`src/rtl/uart_cmd_rx_if.sv`:
```
// Serial input and decoded-output bundle of the host-side command receiver.
// The slave modport is the receiver; the master modport is the host/observer side.
interface uart_cmd_rx_if;
    logic       i_Rx_Serial;
    logic       o_Rx_DV;
    logic [7:0] o_Rx_Byte;
    logic       o_report_req;
    logic       o_clear_req;
    logic       o_frame_err;
    logic       o_parity_err;

    modport slave (
        input  i_Rx_Serial,
        output o_Rx_DV,
        output o_Rx_Byte,
        output o_report_req,
        output o_clear_req,
        output o_frame_err,
        output o_parity_err
    );

    modport master (
        output i_Rx_Serial,
        input  o_Rx_DV,
        input  o_Rx_Byte,
        input  o_report_req,
        input  o_clear_req,
        input  o_frame_err,
        input  o_parity_err
    );
endinterface

```
`src/rtl/uart_cmd_rx.sv`:
```
// UART receiver (8N1, LSB first) that turns 'S'/'s' and 'C'/'c' into one-cycle request pulses.
// Define UART_RX_PARITY_EN to receive 8E1 frames and report parity mismatches.
module uart_cmd_rx #(
    parameter int         CLKS_PER_BIT = 87,
    parameter logic [7:0] CMD_REPORT   = 8'h53,
    parameter logic [7:0] CMD_CLEAR    = 8'h43
) (
    input  logic          clk,
    input  logic          rst,
    uart_cmd_rx_if.slave  bus
);
    localparam int            CW       = $clog2(CLKS_PER_BIT);
    localparam logic [CW-1:0] BIT_END  = CW'(CLKS_PER_BIT - 1);
    localparam logic [CW-1:0] HALF_END = CW'((CLKS_PER_BIT - 1) / 2);

    typedef enum logic [2:0] {
        IDLE    = 3'd0,
        START   = 3'd1,
        DATA    = 3'd2,
        PARITY  = 3'd3,
        STOP    = 3'd4,
        CLEANUP = 3'd5
    } state_e;

    // Lower-case variant of each command letter is accepted as well.
    function automatic logic is_report(input logic [7:0] b);
        return (b == CMD_REPORT) || (b == (CMD_REPORT | 8'h20));
    endfunction

    function automatic logic is_clear(input logic [7:0] b);
        return (b == CMD_CLEAR) || (b == (CMD_CLEAR | 8'h20));
    endfunction

`ifdef UART_RX_PARITY_EN
    function automatic logic even_parity(input logic [7:0] b);
        return ^b;
    endfunction
`endif

    logic [1:0]    sync_q;
    logic          rx_s;
    state_e        state_q;
    logic [CW-1:0] clk_cnt_q;
    logic [2:0]    bit_idx_q;
    logic [7:0]    shift_q;
    logic [7:0]    byte_q;
    logic          dv_q;
    logic          report_q;
    logic          clear_q;
    logic          ferr_q;
`ifdef UART_RX_PARITY_EN
    logic          par_bit_q;
    logic          perr_q;
`endif

    assign rx_s = sync_q[1];

    // Two-flop synchroniser for the asynchronous line, preset to the idle level.
    always_ff @(posedge clk) begin
        if (rst) begin
            sync_q <= 2'b11;
        end else begin
            sync_q <= {sync_q[0], bus.i_Rx_Serial};
        end
    end

    // Frame FSM; every status/request output is a flop set only in the CLEANUP cycle.
    always_ff @(posedge clk) begin
        if (rst) begin
            state_q   <= IDLE;
            clk_cnt_q <= '0;
            bit_idx_q <= 3'd0;
            shift_q   <= 8'h00;
            byte_q    <= 8'h00;
            dv_q      <= 1'b0;
            report_q  <= 1'b0;
            clear_q   <= 1'b0;
            ferr_q    <= 1'b0;
`ifdef UART_RX_PARITY_EN
            par_bit_q <= 1'b0;
            perr_q    <= 1'b0;
`endif
        end else begin
            dv_q     <= 1'b0;
            report_q <= 1'b0;
            clear_q  <= 1'b0;
            ferr_q   <= 1'b0;
`ifdef UART_RX_PARITY_EN
            perr_q   <= 1'b0;
`endif
            case (state_q)
                IDLE: begin
                    clk_cnt_q <= '0;
                    bit_idx_q <= 3'd0;
                    state_q   <= rx_s ? IDLE : START;
                end
                START: begin
                    // A start bit that is high again at mid-bit was only a glitch.
                    if (clk_cnt_q == HALF_END) begin
                        clk_cnt_q <= '0;
                        state_q   <= rx_s ? IDLE : DATA;
                    end else begin
                        clk_cnt_q <= clk_cnt_q + CW'(1);
                    end
                end
                DATA: begin
                    if (clk_cnt_q == BIT_END) begin
                        clk_cnt_q          <= '0;
                        shift_q[bit_idx_q] <= rx_s;
                        if (bit_idx_q == 3'd7) begin
                            bit_idx_q <= 3'd0;
`ifdef UART_RX_PARITY_EN
                            state_q   <= PARITY;
`else
                            state_q   <= STOP;
`endif
                        end else begin
                            bit_idx_q <= bit_idx_q + 3'd1;
                        end
                    end else begin
                        clk_cnt_q <= clk_cnt_q + CW'(1);
                    end
                end
                PARITY: begin
`ifdef UART_RX_PARITY_EN
                    if (clk_cnt_q == BIT_END) begin
                        clk_cnt_q <= '0;
                        par_bit_q <= rx_s;
                        state_q   <= STOP;
                    end else begin
                        clk_cnt_q <= clk_cnt_q + CW'(1);
                    end
`else
                    state_q <= IDLE;
`endif
                end
                STOP: begin
                    if (clk_cnt_q == BIT_END) begin
                        clk_cnt_q <= '0;
                        state_q   <= CLEANUP;
                        // Framing error outranks a parity error on the same frame.
                        if (!rx_s) begin
                            ferr_q <= 1'b1;
`ifdef UART_RX_PARITY_EN
                        end else if (par_bit_q != even_parity(shift_q)) begin
                            perr_q <= 1'b1;
`endif
                        end else begin
                            byte_q   <= shift_q;
                            dv_q     <= 1'b1;
                            report_q <= is_report(shift_q);
                            clear_q  <= is_clear(shift_q);
                        end
                    end else begin
                        clk_cnt_q <= clk_cnt_q + CW'(1);
                    end
                end
                CLEANUP: begin
                    clk_cnt_q <= '0;
                    state_q   <= IDLE;
                end
                default: begin
                    clk_cnt_q <= '0;
                    state_q   <= IDLE;
                end
            endcase
        end
    end

    assign bus.o_Rx_DV      = dv_q;
    assign bus.o_Rx_Byte    = byte_q;
    assign bus.o_report_req = report_q;
    assign bus.o_clear_req  = clear_q;
    assign bus.o_frame_err  = ferr_q;
`ifdef UART_RX_PARITY_EN
    assign bus.o_parity_err = perr_q;
`else
    assign bus.o_parity_err = 1'b0;
`endif

endmodule

```
`src/flat_wrapper.sv`:
```
// flat-port wrapper written by rule: the top's interface ports become plain ports
module uart_cmd_rx_flat 
#(
    parameter int         CLKS_PER_BIT = 87,
    parameter logic [7:0] CMD_REPORT   = 8'h53,
    parameter logic [7:0] CMD_CLEAR    = 8'h43
)
  (clk, rst, bus_i_Rx_Serial, bus_o_Rx_DV, bus_o_Rx_Byte, bus_o_report_req, bus_o_clear_req, bus_o_frame_err, bus_o_parity_err);
  uart_cmd_rx_if bus_i ();
  input  logic clk;
  input  logic rst;
  input wire logic [$bits(bus_i.i_Rx_Serial)-1:0] bus_i_Rx_Serial;
  output wire logic [$bits(bus_i.o_Rx_DV)-1:0] bus_o_Rx_DV;
  output wire logic [$bits(bus_i.o_Rx_Byte)-1:0] bus_o_Rx_Byte;
  output wire logic [$bits(bus_i.o_report_req)-1:0] bus_o_report_req;
  output wire logic [$bits(bus_i.o_clear_req)-1:0] bus_o_clear_req;
  output wire logic [$bits(bus_i.o_frame_err)-1:0] bus_o_frame_err;
  output wire logic [$bits(bus_i.o_parity_err)-1:0] bus_o_parity_err;
  assign bus_i.i_Rx_Serial = bus_i_Rx_Serial;
  assign bus_o_Rx_DV = bus_i.o_Rx_DV;
  assign bus_o_Rx_Byte = bus_i.o_Rx_Byte;
  assign bus_o_report_req = bus_i.o_report_req;
  assign bus_o_clear_req = bus_i.o_clear_req;
  assign bus_o_frame_err = bus_i.o_frame_err;
  assign bus_o_parity_err = bus_i.o_parity_err;
  uart_cmd_rx #(.CLKS_PER_BIT(CLKS_PER_BIT), .CMD_REPORT(CMD_REPORT), .CMD_CLEAR(CMD_CLEAR)) u_core (.clk(clk), .rst(rst), .bus(bus_i));
endmodule
```
`config.mk`:
```
export PLATFORM = ihp-sg13g2
export DESIGN_NAME = uart_cmd_rx_flat
export DESIGN_NICKNAME = d
export VERILOG_FILES = /design/src/rtl/uart_cmd_rx_if.sv /design/src/rtl/uart_cmd_rx.sv /design/src/flat_wrapper.sv
export SDC_FILE = /design/constraint.sdc
export NUM_CORES = 1
export LEC_CHECK = 0
export BUFFER_PORTS_ARGS = -buffer_cell sg13g2_buf_4
export CAP_MARGIN = 20
export CORE_MARGIN = 20
export CORE_UTILIZATION = 55
export CTS_BUF_LIST = sg13g2_buf_8
export CTS_CLUSTER_DIAMETER = 150
export DETAILED_ROUTE_END_ITERATION = 8
export PLACE_DENSITY_LB_ADDON = 0.12
export SLEW_MARGIN = 20
export SYNTH_ARGS = -nofsm -noshare
export SYNTH_HDL_FRONTEND = slang
export SYNTH_SLANG_ARGS = --single-unit
```
`constraint.sdc`:
```
create_clock -name clk -period 1.9 [get_ports clk]
set_clock_uncertainty 0.1 [all_clocks]
set_input_delay 0.38 -clock clk [delete_from_list [all_inputs] [get_ports clk]]
set_output_delay 0.38 -clock clk [all_outputs]
set_load 0.01 [all_outputs]
```
==> flow_metrics.py, run 1 <==
metrics = {
    "worst_setup_path": {
        "reg2reg_depth": 5,
        "critical_path_buf_inv_count": 0,
        "crit_type": "register to register",
        "path_delay_family": "simple AND/OR/NAND/NOR gates",
        "max_stage_delay_ns": 0.38,
        "cp.depth": 5,
        "crit_arrival_ns": 1.53,
        "cp_common_cell": "nor4_2",
        "path_cells": "nand2b_1 -> nor4_2 -> nand4_1 -> nor4_2 -> nor2b_1",
        "cp_max_fo": 7,
        "critPathLaunchType": "register",
        "end_kind": "register",
        "crit_slowest_cell": "nand4_1",
        "required_ns": 1.84,
    },
    "power": {
        "p_switching_uw": 336.7,
        "switching_share_pct": 18.94,
        "peakVddDrop_mv": 4.118,
        "internal_power_mw": 1.441,
        "fin_total_pwr_mw": 1.777,
        "p_clk_share_pct": 31.5,
        "power_frac_seq_pct": 58.5,
        "power_density_mw_per_mm2": 456.5,
        "leakage_nw": 120.0,
        "pwr-share-comb_pct": 9.9,
    },
    "die": {
        "rows": 19,
        "core_area_mm2": 0.005481,
        "die_area_mm2": 0.01361,
        "tap_cells": 0,
        "start_util_pct": 58.99,
        "die_x_um": 116.7,
        "dieHeight_um": 116.7,
        "ios": 16,
    },
    "sta": {
        "fin_tns_setup_ns": 0,
        "hold_ws_ns": 0.1836,
        "rsz0062_at_grt": "false",
        "timing.fmax_mhz": 630.5,
        "finalSetupViolations": 0,
        "min_period_over_period_pct": 83.48,
        "finalHoldViolCount": 0,
        "setup_ws_ns": 0.3138,
        "drv_fanout": 0,
        "slew_headroom_pct": 87.10,
        "drv_slew": 0,
        "fin_crit_ns": 1.586,
        "worstMarginPinSlew_ns": 0.3235,
    },
    "synthesis": {
        "ys_top_cells_by_area": "dfrbpq_1 (53%), nand2_1 (5.2%), a21oi_1 (4.5%)",
        "ys_ff_latch": 35,
        "netlist_area_mm2": 0.003233,
        "avgSynthCellArea_um2": 17.02,
        "synth-main-ff-cell": "dfrbpq_1",
        "seq_area_frac_synth_pct": 53.03,
        "synth_cells": 190,
        "synth_cell_types": 31,
        "yosys.area.top_type_share_pct": 53.03,
        "synth_area_leader_cell": "dfrbpq_1",
        "synth-warning-count": 1,
    },
    "clocking": {
        "clk_pin_slew_worst_paths_ns": 0.03,
        "cts_buffer_depth": 2,
        "clkSinkCount": 35,
        "cts_tree": "built",
        "cts_setup_buffers": 0,
        "cts_root_buf": "buf_8",
        "hold_buffers": 0,
        "numCtsBuffers": 9,
        "clk_latency_ns": 0.17,
        "cts_max_level": 3,
        "post_cts_resized": 0,
    },
    "global_route": {
        "grt_pass1_wl_um": 8150,
        "grt_overflow": 0,
        "grt_pass1_vias": 1404,
        "grt_start_max_net_pins": 9,
        "grt_use_total_pct": 5.313,
        "antenna_found_initial": 0,
    },
    "worst_hold_path": {
        "hold_class": "register to register",
        "hold_depth": 1,
    },
    "layout": {
        "fill_cells": 254,
        "drive_above_1_share_pct": 11.16,
        "syn_to_final_growth_pct": 20.43,
        "final_cells": 251,
        "final_nets": 251,
        "mostFrequentLayoutCells": "dfrbpq_1 (35), tiehi (35), nand2_1 (23)",
        "antenna_cells": 0,
    },
    "route": {
        "vias_per_cell": 5.689,
        "drtIter0Drc": 114,
        "drt_wl_total_um": 4992,
        "drtAntennaViolNets": 0,
        "vias": 1428,
        "avgRoutedWirePerCell_um": 19.89,
        "drc": 0,
        "dr.pass1.iters": 4,
    },
    "place": {
        "preCtsSetupSlack_ns": 0.3340,
        "hpwl_um": 3837,
        "globalplace.congestion": 0.4833,
        "port_buffers": 14,
        "dp_cells": 237,
    },
    "status": {
        "outcome": "complete, no violations",
    },
    "job": {
        "max_cap_violations": 0,
    },
}
[sequential cells by signal (all words and copies together), names as in the netlist, 2 cells and up]
name and count:
u_core.shift_q 8, u_core.bit_idx_q 3, u_core.sync_q 2, u_core.clk_cnt_q 7
u_core.state_q 3, u_core.bus.o_Rx_Byte 8
[area by class of cell]
cell class	count	area [um2]	share of cell area, %
clock inverter	5	27.22	0.6990
inverter	10	54.43	1.398
sequential	35	1715	44.04
tie	36	261.3	6.710
clock buffer	9	212.3	5.452
timing repair buffer	22	263.1	6.757
multi-input combinational	134	1361	34.95
[cell families after synthesis]
group,share of synthesized area [%]
xor+xnor,3.143
buf+inv,4.433
mux,4.489
simple gates,27.10
other cells,0.4489
compound gates,7.350
flops,53.03
[synthesized netlist by cell type, types with 2 or more instances]
| library cell | instances |
|---|---|
| a221oi_1 | 2 |
| buf_4 | 3 |
| nand3b_1 | 2 |
| nand2_1 | 23 |
| dfrbpq_1 | 35 |
| nand4_1 | 6 |
| inv_1 | 10 |
| xnor2_1 | 6 |
| buf_1 | 5 |
| nor4_1 | 2 |
| mux2_1 | 8 |
| and2_1 | 7 |
| nor4_2 | 3 |
| or2_1 | 3 |
| a21o_1 | 2 |
| o21ai_1 | 3 |
| nand2b_1 | 5 |
| a21oi_1 | 16 |
| nor2_1 | 13 |
| nand3_1 | 10 |
| nor2b_1 | 11 |
| nor3_1 | 6 |
[through the flow]
stage	util [%]	instance area, um2
detailed placement	66.67	3654
floorplan	-	3480
finish	71.04	3894
CTS	71.04	3894
global placement	66.67	3654
global route	71.04	3894
[final timing paths]
kind / from / end / slack (ns)
max: u_core.clk_cnt_q[2] / u_core.bus.o_clear_req / 0.31
max reg2reg: u_core.clk_cnt_q[2] / u_core.bus.o_clear_req / 0.31
min: u_core.shift_q[4] / u_core.bus.o_clear_req / 0.18
min reg2reg: u_core.shift_q[4] / u_core.bus.o_clear_req / 0.18
[power by group through the flow]
stage          clock, mW  combinational [mW]  sequential [mW]
2_1_floorplan          0               0.146             1.04
3_3_place_gp           0               0.166             1.05
3_5_place_dp           0               0.171             1.05
4_1_cts            0.572               0.173             1.04
5_1_grt            0.601               0.196             1.04
6_report           0.561               0.176             1.04
[per-layer routing]
| metal | GRT usage [%] | wire length, um | vias to the layer above |
|---|---|---|---|
| Metal5 | 0 | 4 | - |
| Metal3 | 8.279 | 2254 | 33 |
| Metal2 | 13.67 | 2603 | 639 |
| Metal1 | - | - | 754 |
| Metal4 | 0 | 129 | 2 |
Note: power is estimated with default switching activity, not from simulation.
==> run 2: changes to the inputs <==
- CORE_UTILIZATION: 55 -> 54
- clock period: 1.9 -> 1.4 ns (I/O delays scaled with it)
==> flow_metrics.py, run 2 (synthesis results as in run 1) <==
metrics = {
    "layout": {
        "antenna_cells": 0,
        "final_nets": 271,
        "mostFrequentLayoutCells": "dfrbpq_1 (35), tiehi (35), nand2_1 (23)",
        "drive_above_1_share_pct": 14.02,
        "fill_cells": 262,
        "syn_to_final_growth_pct": 26.26,
        "utilization_pct": 74.01,
        "design_area_mm2": 0.004082,
    },
    "sta": {
        "worstMarginPinSlew_ns": 0.2927,
        "fin_crit_ns": 1.330,
        "hold_ws_ns": 0.1789,
        "min_period_over_period_pct": 94.98,
        "rsz0062_at_grt": "true",
        "drv_fanout": 0,
        "timing.fmax_mhz": 752.0,
        "finalHoldViolCount": 0,
        "finalSetupViolations": 0,
        "fin_tns_setup_ns": 0,
        "slew_headroom_pct": 88.33,
        "drv_slew": 0,
    },
    "place": {
        "globalplace.congestion": 0.5024,
        "port_buffers": 14,
        "place_area_mm2": 0.003770,
        "hpwl_um": 4005,
    },
    "global_route": {
        "antenna_found_initial": 0,
        "grt_pass1_wl_um": 8647,
        "grt_overflow": 0,
        "grt_start_max_net_pins": 9,
        "grt_use_total_pct": 5.639,
        "grt_pass1_vias": 1491,
    },
    "die": {
        "ios": 16,
        "core_area_mm2": 0.005516,
        "die_x_um": 117.4,
        "rows": 19,
        "start_util_pct": 58.62,
        "die_area_mm2": 0.01378,
        "dieHeight_um": 117.4,
        "tap_cells": 0,
    },
    "clocking": {
        "clk_pin_slew_worst_paths_ns": 0.03,
        "clk_latency_ns": 0.17,
        "cts_root_buf": "buf_8",
        "cts_max_level": 3,
        "numCtsBuffers": 9,
        "cts_buffer_depth": 2,
        "clkSinkCount": 35,
        "cts_tree": "built",
    },
    "route": {
        "drtIter0Drc": 97,
        "dr.pass1.iters": 4,
        "drt_wl_total_um": 5301,
        "drtAntennaViolNets": 0,
        "avgRoutedWirePerCell_um": 19.56,
        "drc": 0,
        "vias": 1474,
        "vias_per_cell": 5.439,
    },
    "power": {
        "switching_share_pct": 18.76,
        "fin_total_pwr_mw": 2.429,
        "leakage_nw": 110.5,
        "p_clk_share_pct": 31.2,
        "peakVddDrop_mv": 6.819,
        "pwr-share-comb_pct": 10.8,
        "internal_power_mw": 1.973,
        "power_density_mw_per_mm2": 595.0,
        "p_switching_uw": 455.7,
        "power_frac_seq_pct": 58.0,
    },
    "worst_setup_path": {
        "critPathLaunchType": "register",
        "crit_arrival_ns": 1.25,
        "required_ns": 1.32,
        "reg2reg_depth": 7,
        "cp_max_fo": 6,
        "end_kind": "register",
        "crit_type": "register to register",
    },
    "status": {
        "outcome": "complete, no violations",
    },
    "worst_hold_path": {
        "hold_class": "register to register",
        "hold_depth": 1,
    },
    "job": {
        "max_cap_violations": 0,
    },
}
[run 2: cell types whose count changed in the layout (fill, tap and decap cells not counted)]
cell	change
buf_8	+1
buf_2	+7
buf_1	+12
nor3_2	+2
nor3_1	-2
[run 2: cell type report]
cell class                      count  area (um2)  share of cell area, %
Sequential cell                    35        1715                  42.00
Clock buffer                        9       212.3                  5.200
Clock inverter                      5       27.22                 0.6667
Timing Repair Buffer               42       437.3                  10.71
Tie cell                           36       261.3                  6.400
Multi-Input combinational cell    134        1375                  33.69
Inverter                           10       54.43                  1.333
[run 2: worst max-delay path, stage by stage, from the launching register on]
cell	delay (ns)
dfrbpq_1	0.18
nand2b_1	0.11
buf_1	0.08
or4_1	0.21
buf_2	0.12
a21oi_1	0.12
nand3_1	0.12
a221oi_1	0.15
[run 2: routing by layer]
metal	wire length, um	share of wire [%]	up-vias	GRT usage (%)
Metal3	2385	45	25	8.892
Metal2	2795	53	656	14.35
Metal5	0	0	-	0
Metal4	120	2.3	0	0
Metal1	-	-	793	-
[run 2: through the flow]
step	setup WS, ns	instances
6_report	0.07030	271
3_3_place_gp	0.03158	252
5_1_grt	-0.03074	271
2_1_floorplan	0.1125	224
3_5_place_dp	0.01934	252
4_1_cts	0.01001	266
[run 2: final timing paths]
check                                          from                      to  slack [ns]
worst max-delay path            u_core.clk_cnt_q[3]     u_core.bit_idx_q[2]        0.07
worst min-delay path              u_core.shift_q[4]  u_core.bus.o_clear_req        0.18
worst max register to register  u_core.clk_cnt_q[3]     u_core.bit_idx_q[2]        0.07
worst min register to register    u_core.shift_q[4]  u_core.bus.o_clear_req        0.18
[run 2: power groups by stage]
| stage | sequential, mW | combinational, mW | clock [mW] |
|---|---|---|---|
| after floorplan | 1.41 | 0.198 | 0 |
| after global placement | 1.42 | 0.236 | 0 |
| after detailed placement | 1.42 | 0.242 | 0 |
| after CTS | 1.41 | 0.243 | 0.775 |
| after global routing | 1.41 | 0.298 | 0.813 |
| final | 1.41 | 0.262 | 0.757 |
[run 2: repair_timing]
item,in CTS,in global routing
resized for setup,0,4
hold buffers,0,0
setup buffers,0,5
endpoints found under the setup margin,0,21
==> run 3: changes to the inputs <==
- RECOVER_POWER: unset -> 50
==> flow_metrics.py, run 3 (synthesis results as in run 1) <==
metrics = {
    "global_route": {
        "grt_use_total_pct": 5.639,
        "grt_start_max_net_pins": 9,
        "grt_pass1_wl_um": 8647,
        "grt_pass1_vias": 1491,
        "grt_overflow": 0,
        "antenna_found_initial": 0,
    },
    "status": {
        "outcome": "complete, no violations",
    },
    "power": {
        "switching_share_pct": 18.83,
        "leakage_nw": 109.6,
        "p_clk_share_pct": 31.2,
        "power_frac_seq_pct": 58.0,
        "power_density_mw_per_mm2": 598.9,
        "pwr-share-comb_pct": 10.8,
        "internal_power_mw": 1.973,
        "peakVddDrop_mv": 6.786,
        "p_switching_uw": 457.6,
    },
    "route": {
        "drtAntennaViolNets": 0,
        "vias": 1481,
        "dr.pass1.iters": 4,
        "vias_per_cell": 5.465,
        "drt_wl_total_um": 5308,
        "drtIter0Drc": 117,
        "drc": 0,
        "avgRoutedWirePerCell_um": 19.59,
    },
    "clocking": {
        "numCtsBuffers": 9,
        "clkSinkCount": 35,
        "cts_buffer_depth": 2,
        "cts_tree": "built",
        "hold_buffers": 0,
        "cts_max_level": 3,
        "cts_root_buf": "buf_8",
        "clk_pin_slew_worst_paths_ns": 0.03,
        "clk_latency_ns": 0.17,
    },
    "layout": {
        "multiInputGateArea_mm2": 0.001375,
        "drive_above_1_share_pct": 9.225,
        "fill_cells": 263,
        "syn_to_final_growth_pct": 25.53,
        "final_nets": 271,
        "antenna_cells": 0,
        "seq_area_mm2": 0.001715,
        "mostFrequentLayoutCells": "dfrbpq_1 (35), tiehi (35), nand2_1 (23), buf_1 (23), a21oi_1 (16)",
    },
    "die": {
        "core_area_mm2": 0.005516,
        "die_area_mm2": 0.01378,
        "dieHeight_um": 117.4,
        "tap_cells": 0,
        "die_x_um": 117.4,
        "rows": 19,
        "ios": 16,
        "start_util_pct": 58.62,
    },
    "sta": {
        "finalSetupViolations": 0,
        "fin_crit_ns": 1.335,
        "setup_ws_ns": 0.06545,
        "min_period_over_period_pct": 95.32,
        "worstMarginPinSlew_ns": 0.2906,
        "slew_headroom_pct": 88.41,
        "finalHoldViolCount": 0,
        "drv_slew": 0,
        "timing.fmax_mhz": 749.3,
        "rsz0062_at_grt": "true",
        "drv_fanout": 0,
        "hold_ws_ns": 0.1800,
    },
    "place": {
        "port_buffers": 14,
        "preCtsSetupSlack_ns": 0.01934,
        "hpwl_um": 4005,
        "globalplace.congestion": 0.5024,
    },
    "worst_setup_path": {
        "end_kind": "register",
        "cp_max_fo": 6,
        "crit_path_end": "u_core.bit_idx_q[2]",
        "crit_type": "register to register",
        "reg2reg_slack_ns": 0.07,
        "r2r_start": "u_core.clk_cnt_q[3]",
        "crit_arrival_ns": 1.25,
        "setup.worst_path.start": "u_core.clk_cnt_q[3]",
        "required_ns": 1.32,
        "reg2reg_depth": 7,
        "critPathLaunchType": "register",
        "timing.rr.end": "u_core.bit_idx_q[2]",
    },
    "worst_hold_path": {
        "hold_class": "register to register",
    },
    "job": {
        "max_cap_violations": 0,
    },
}
-- run 3: power groups by stage --
stage	Sequential [mW]	Combinational, mW	Clock, mW
after detailed placement	1.42	0.242	0
after global placement	1.42	0.236	0
after floorplan	1.41	0.198	0
after global routing	1.41	0.297	0.813
final	1.41	0.263	0.758
after CTS	1.41	0.243	0.775
-- run 3: what timing repair did --
action	4_1_cts	5_1_grt
gates resized for setup	0	4
setup buffers	0	5
endpoints found under the setup margin	0	21
-- run 3: critical path, cell delays in order (launching register included) --
cell      delay (ns)
dfrbpq_1        0.18
nand2b_1        0.11
buf_1           0.08
or4_1           0.21
buf_2           0.12
a21oi_1         0.12
nand3_1         0.12
a221oi_1        0.15
-- run 3: area by class of cell --
cell class / count / area share [%]
multi-input cells: 134 / 33.88
clock inverters: 5 / 0.6705
tie cells: 36 / 6.437
repair buffers: 42 / 10.19
inverters: 10 / 1.341
clock buffers: 9 / 5.230
flip-flops and latches: 35 / 42.24
-- run 3: worst min-delay path by stage --
| stage | start | to | slack (ns) | cells after the start |
|---|---|---|---|---|
| final | u_core.shift_q[4] | u_core.bus.o_clear_req | 0.18 | 1 |
| after global placement | u_core.sync_q[0] | u_core.sync_q[1] | 0.17 | 1 |
| after global routing | bus_i_Rx_Serial | u_core.sync_q[0] | 0.19 | 2 |
| after detailed placement | u_core.shift_q[4] | u_core.bus.o_clear_req | 0.18 | 1 |
| after floorplan | u_core.shift_q[4] | u_core.bus.o_clear_req | 0.15 | 1 |
| after CTS | bus_i_Rx_Serial | u_core.sync_q[0] | 0.19 | 2 |
-- run 3: layer usage --
metal	vias up	wire length [um]	GRT usage, %
Metal5	-	0	0
Metal4	0	70	0
Metal3	22	2374	8.892
Metal2	667	2864	14.35
Metal1	792	-	-
-- run 3: per-stage QoR --
step,power (mW),cell area (um2),util [%],cells,TNS (ns)
5_1_grt,2.522,4059,73.59,271,-0.1132
6_report,2.431,4059,73.59,271,0
3_3_place_gp,1.657,3770,68.36,252,0
3_5_place_dp,1.662,3770,68.36,252,0
2_1_floorplan,1.611,3480,-,224,0
4_1_cts,2.427,4010,72.70,266,0
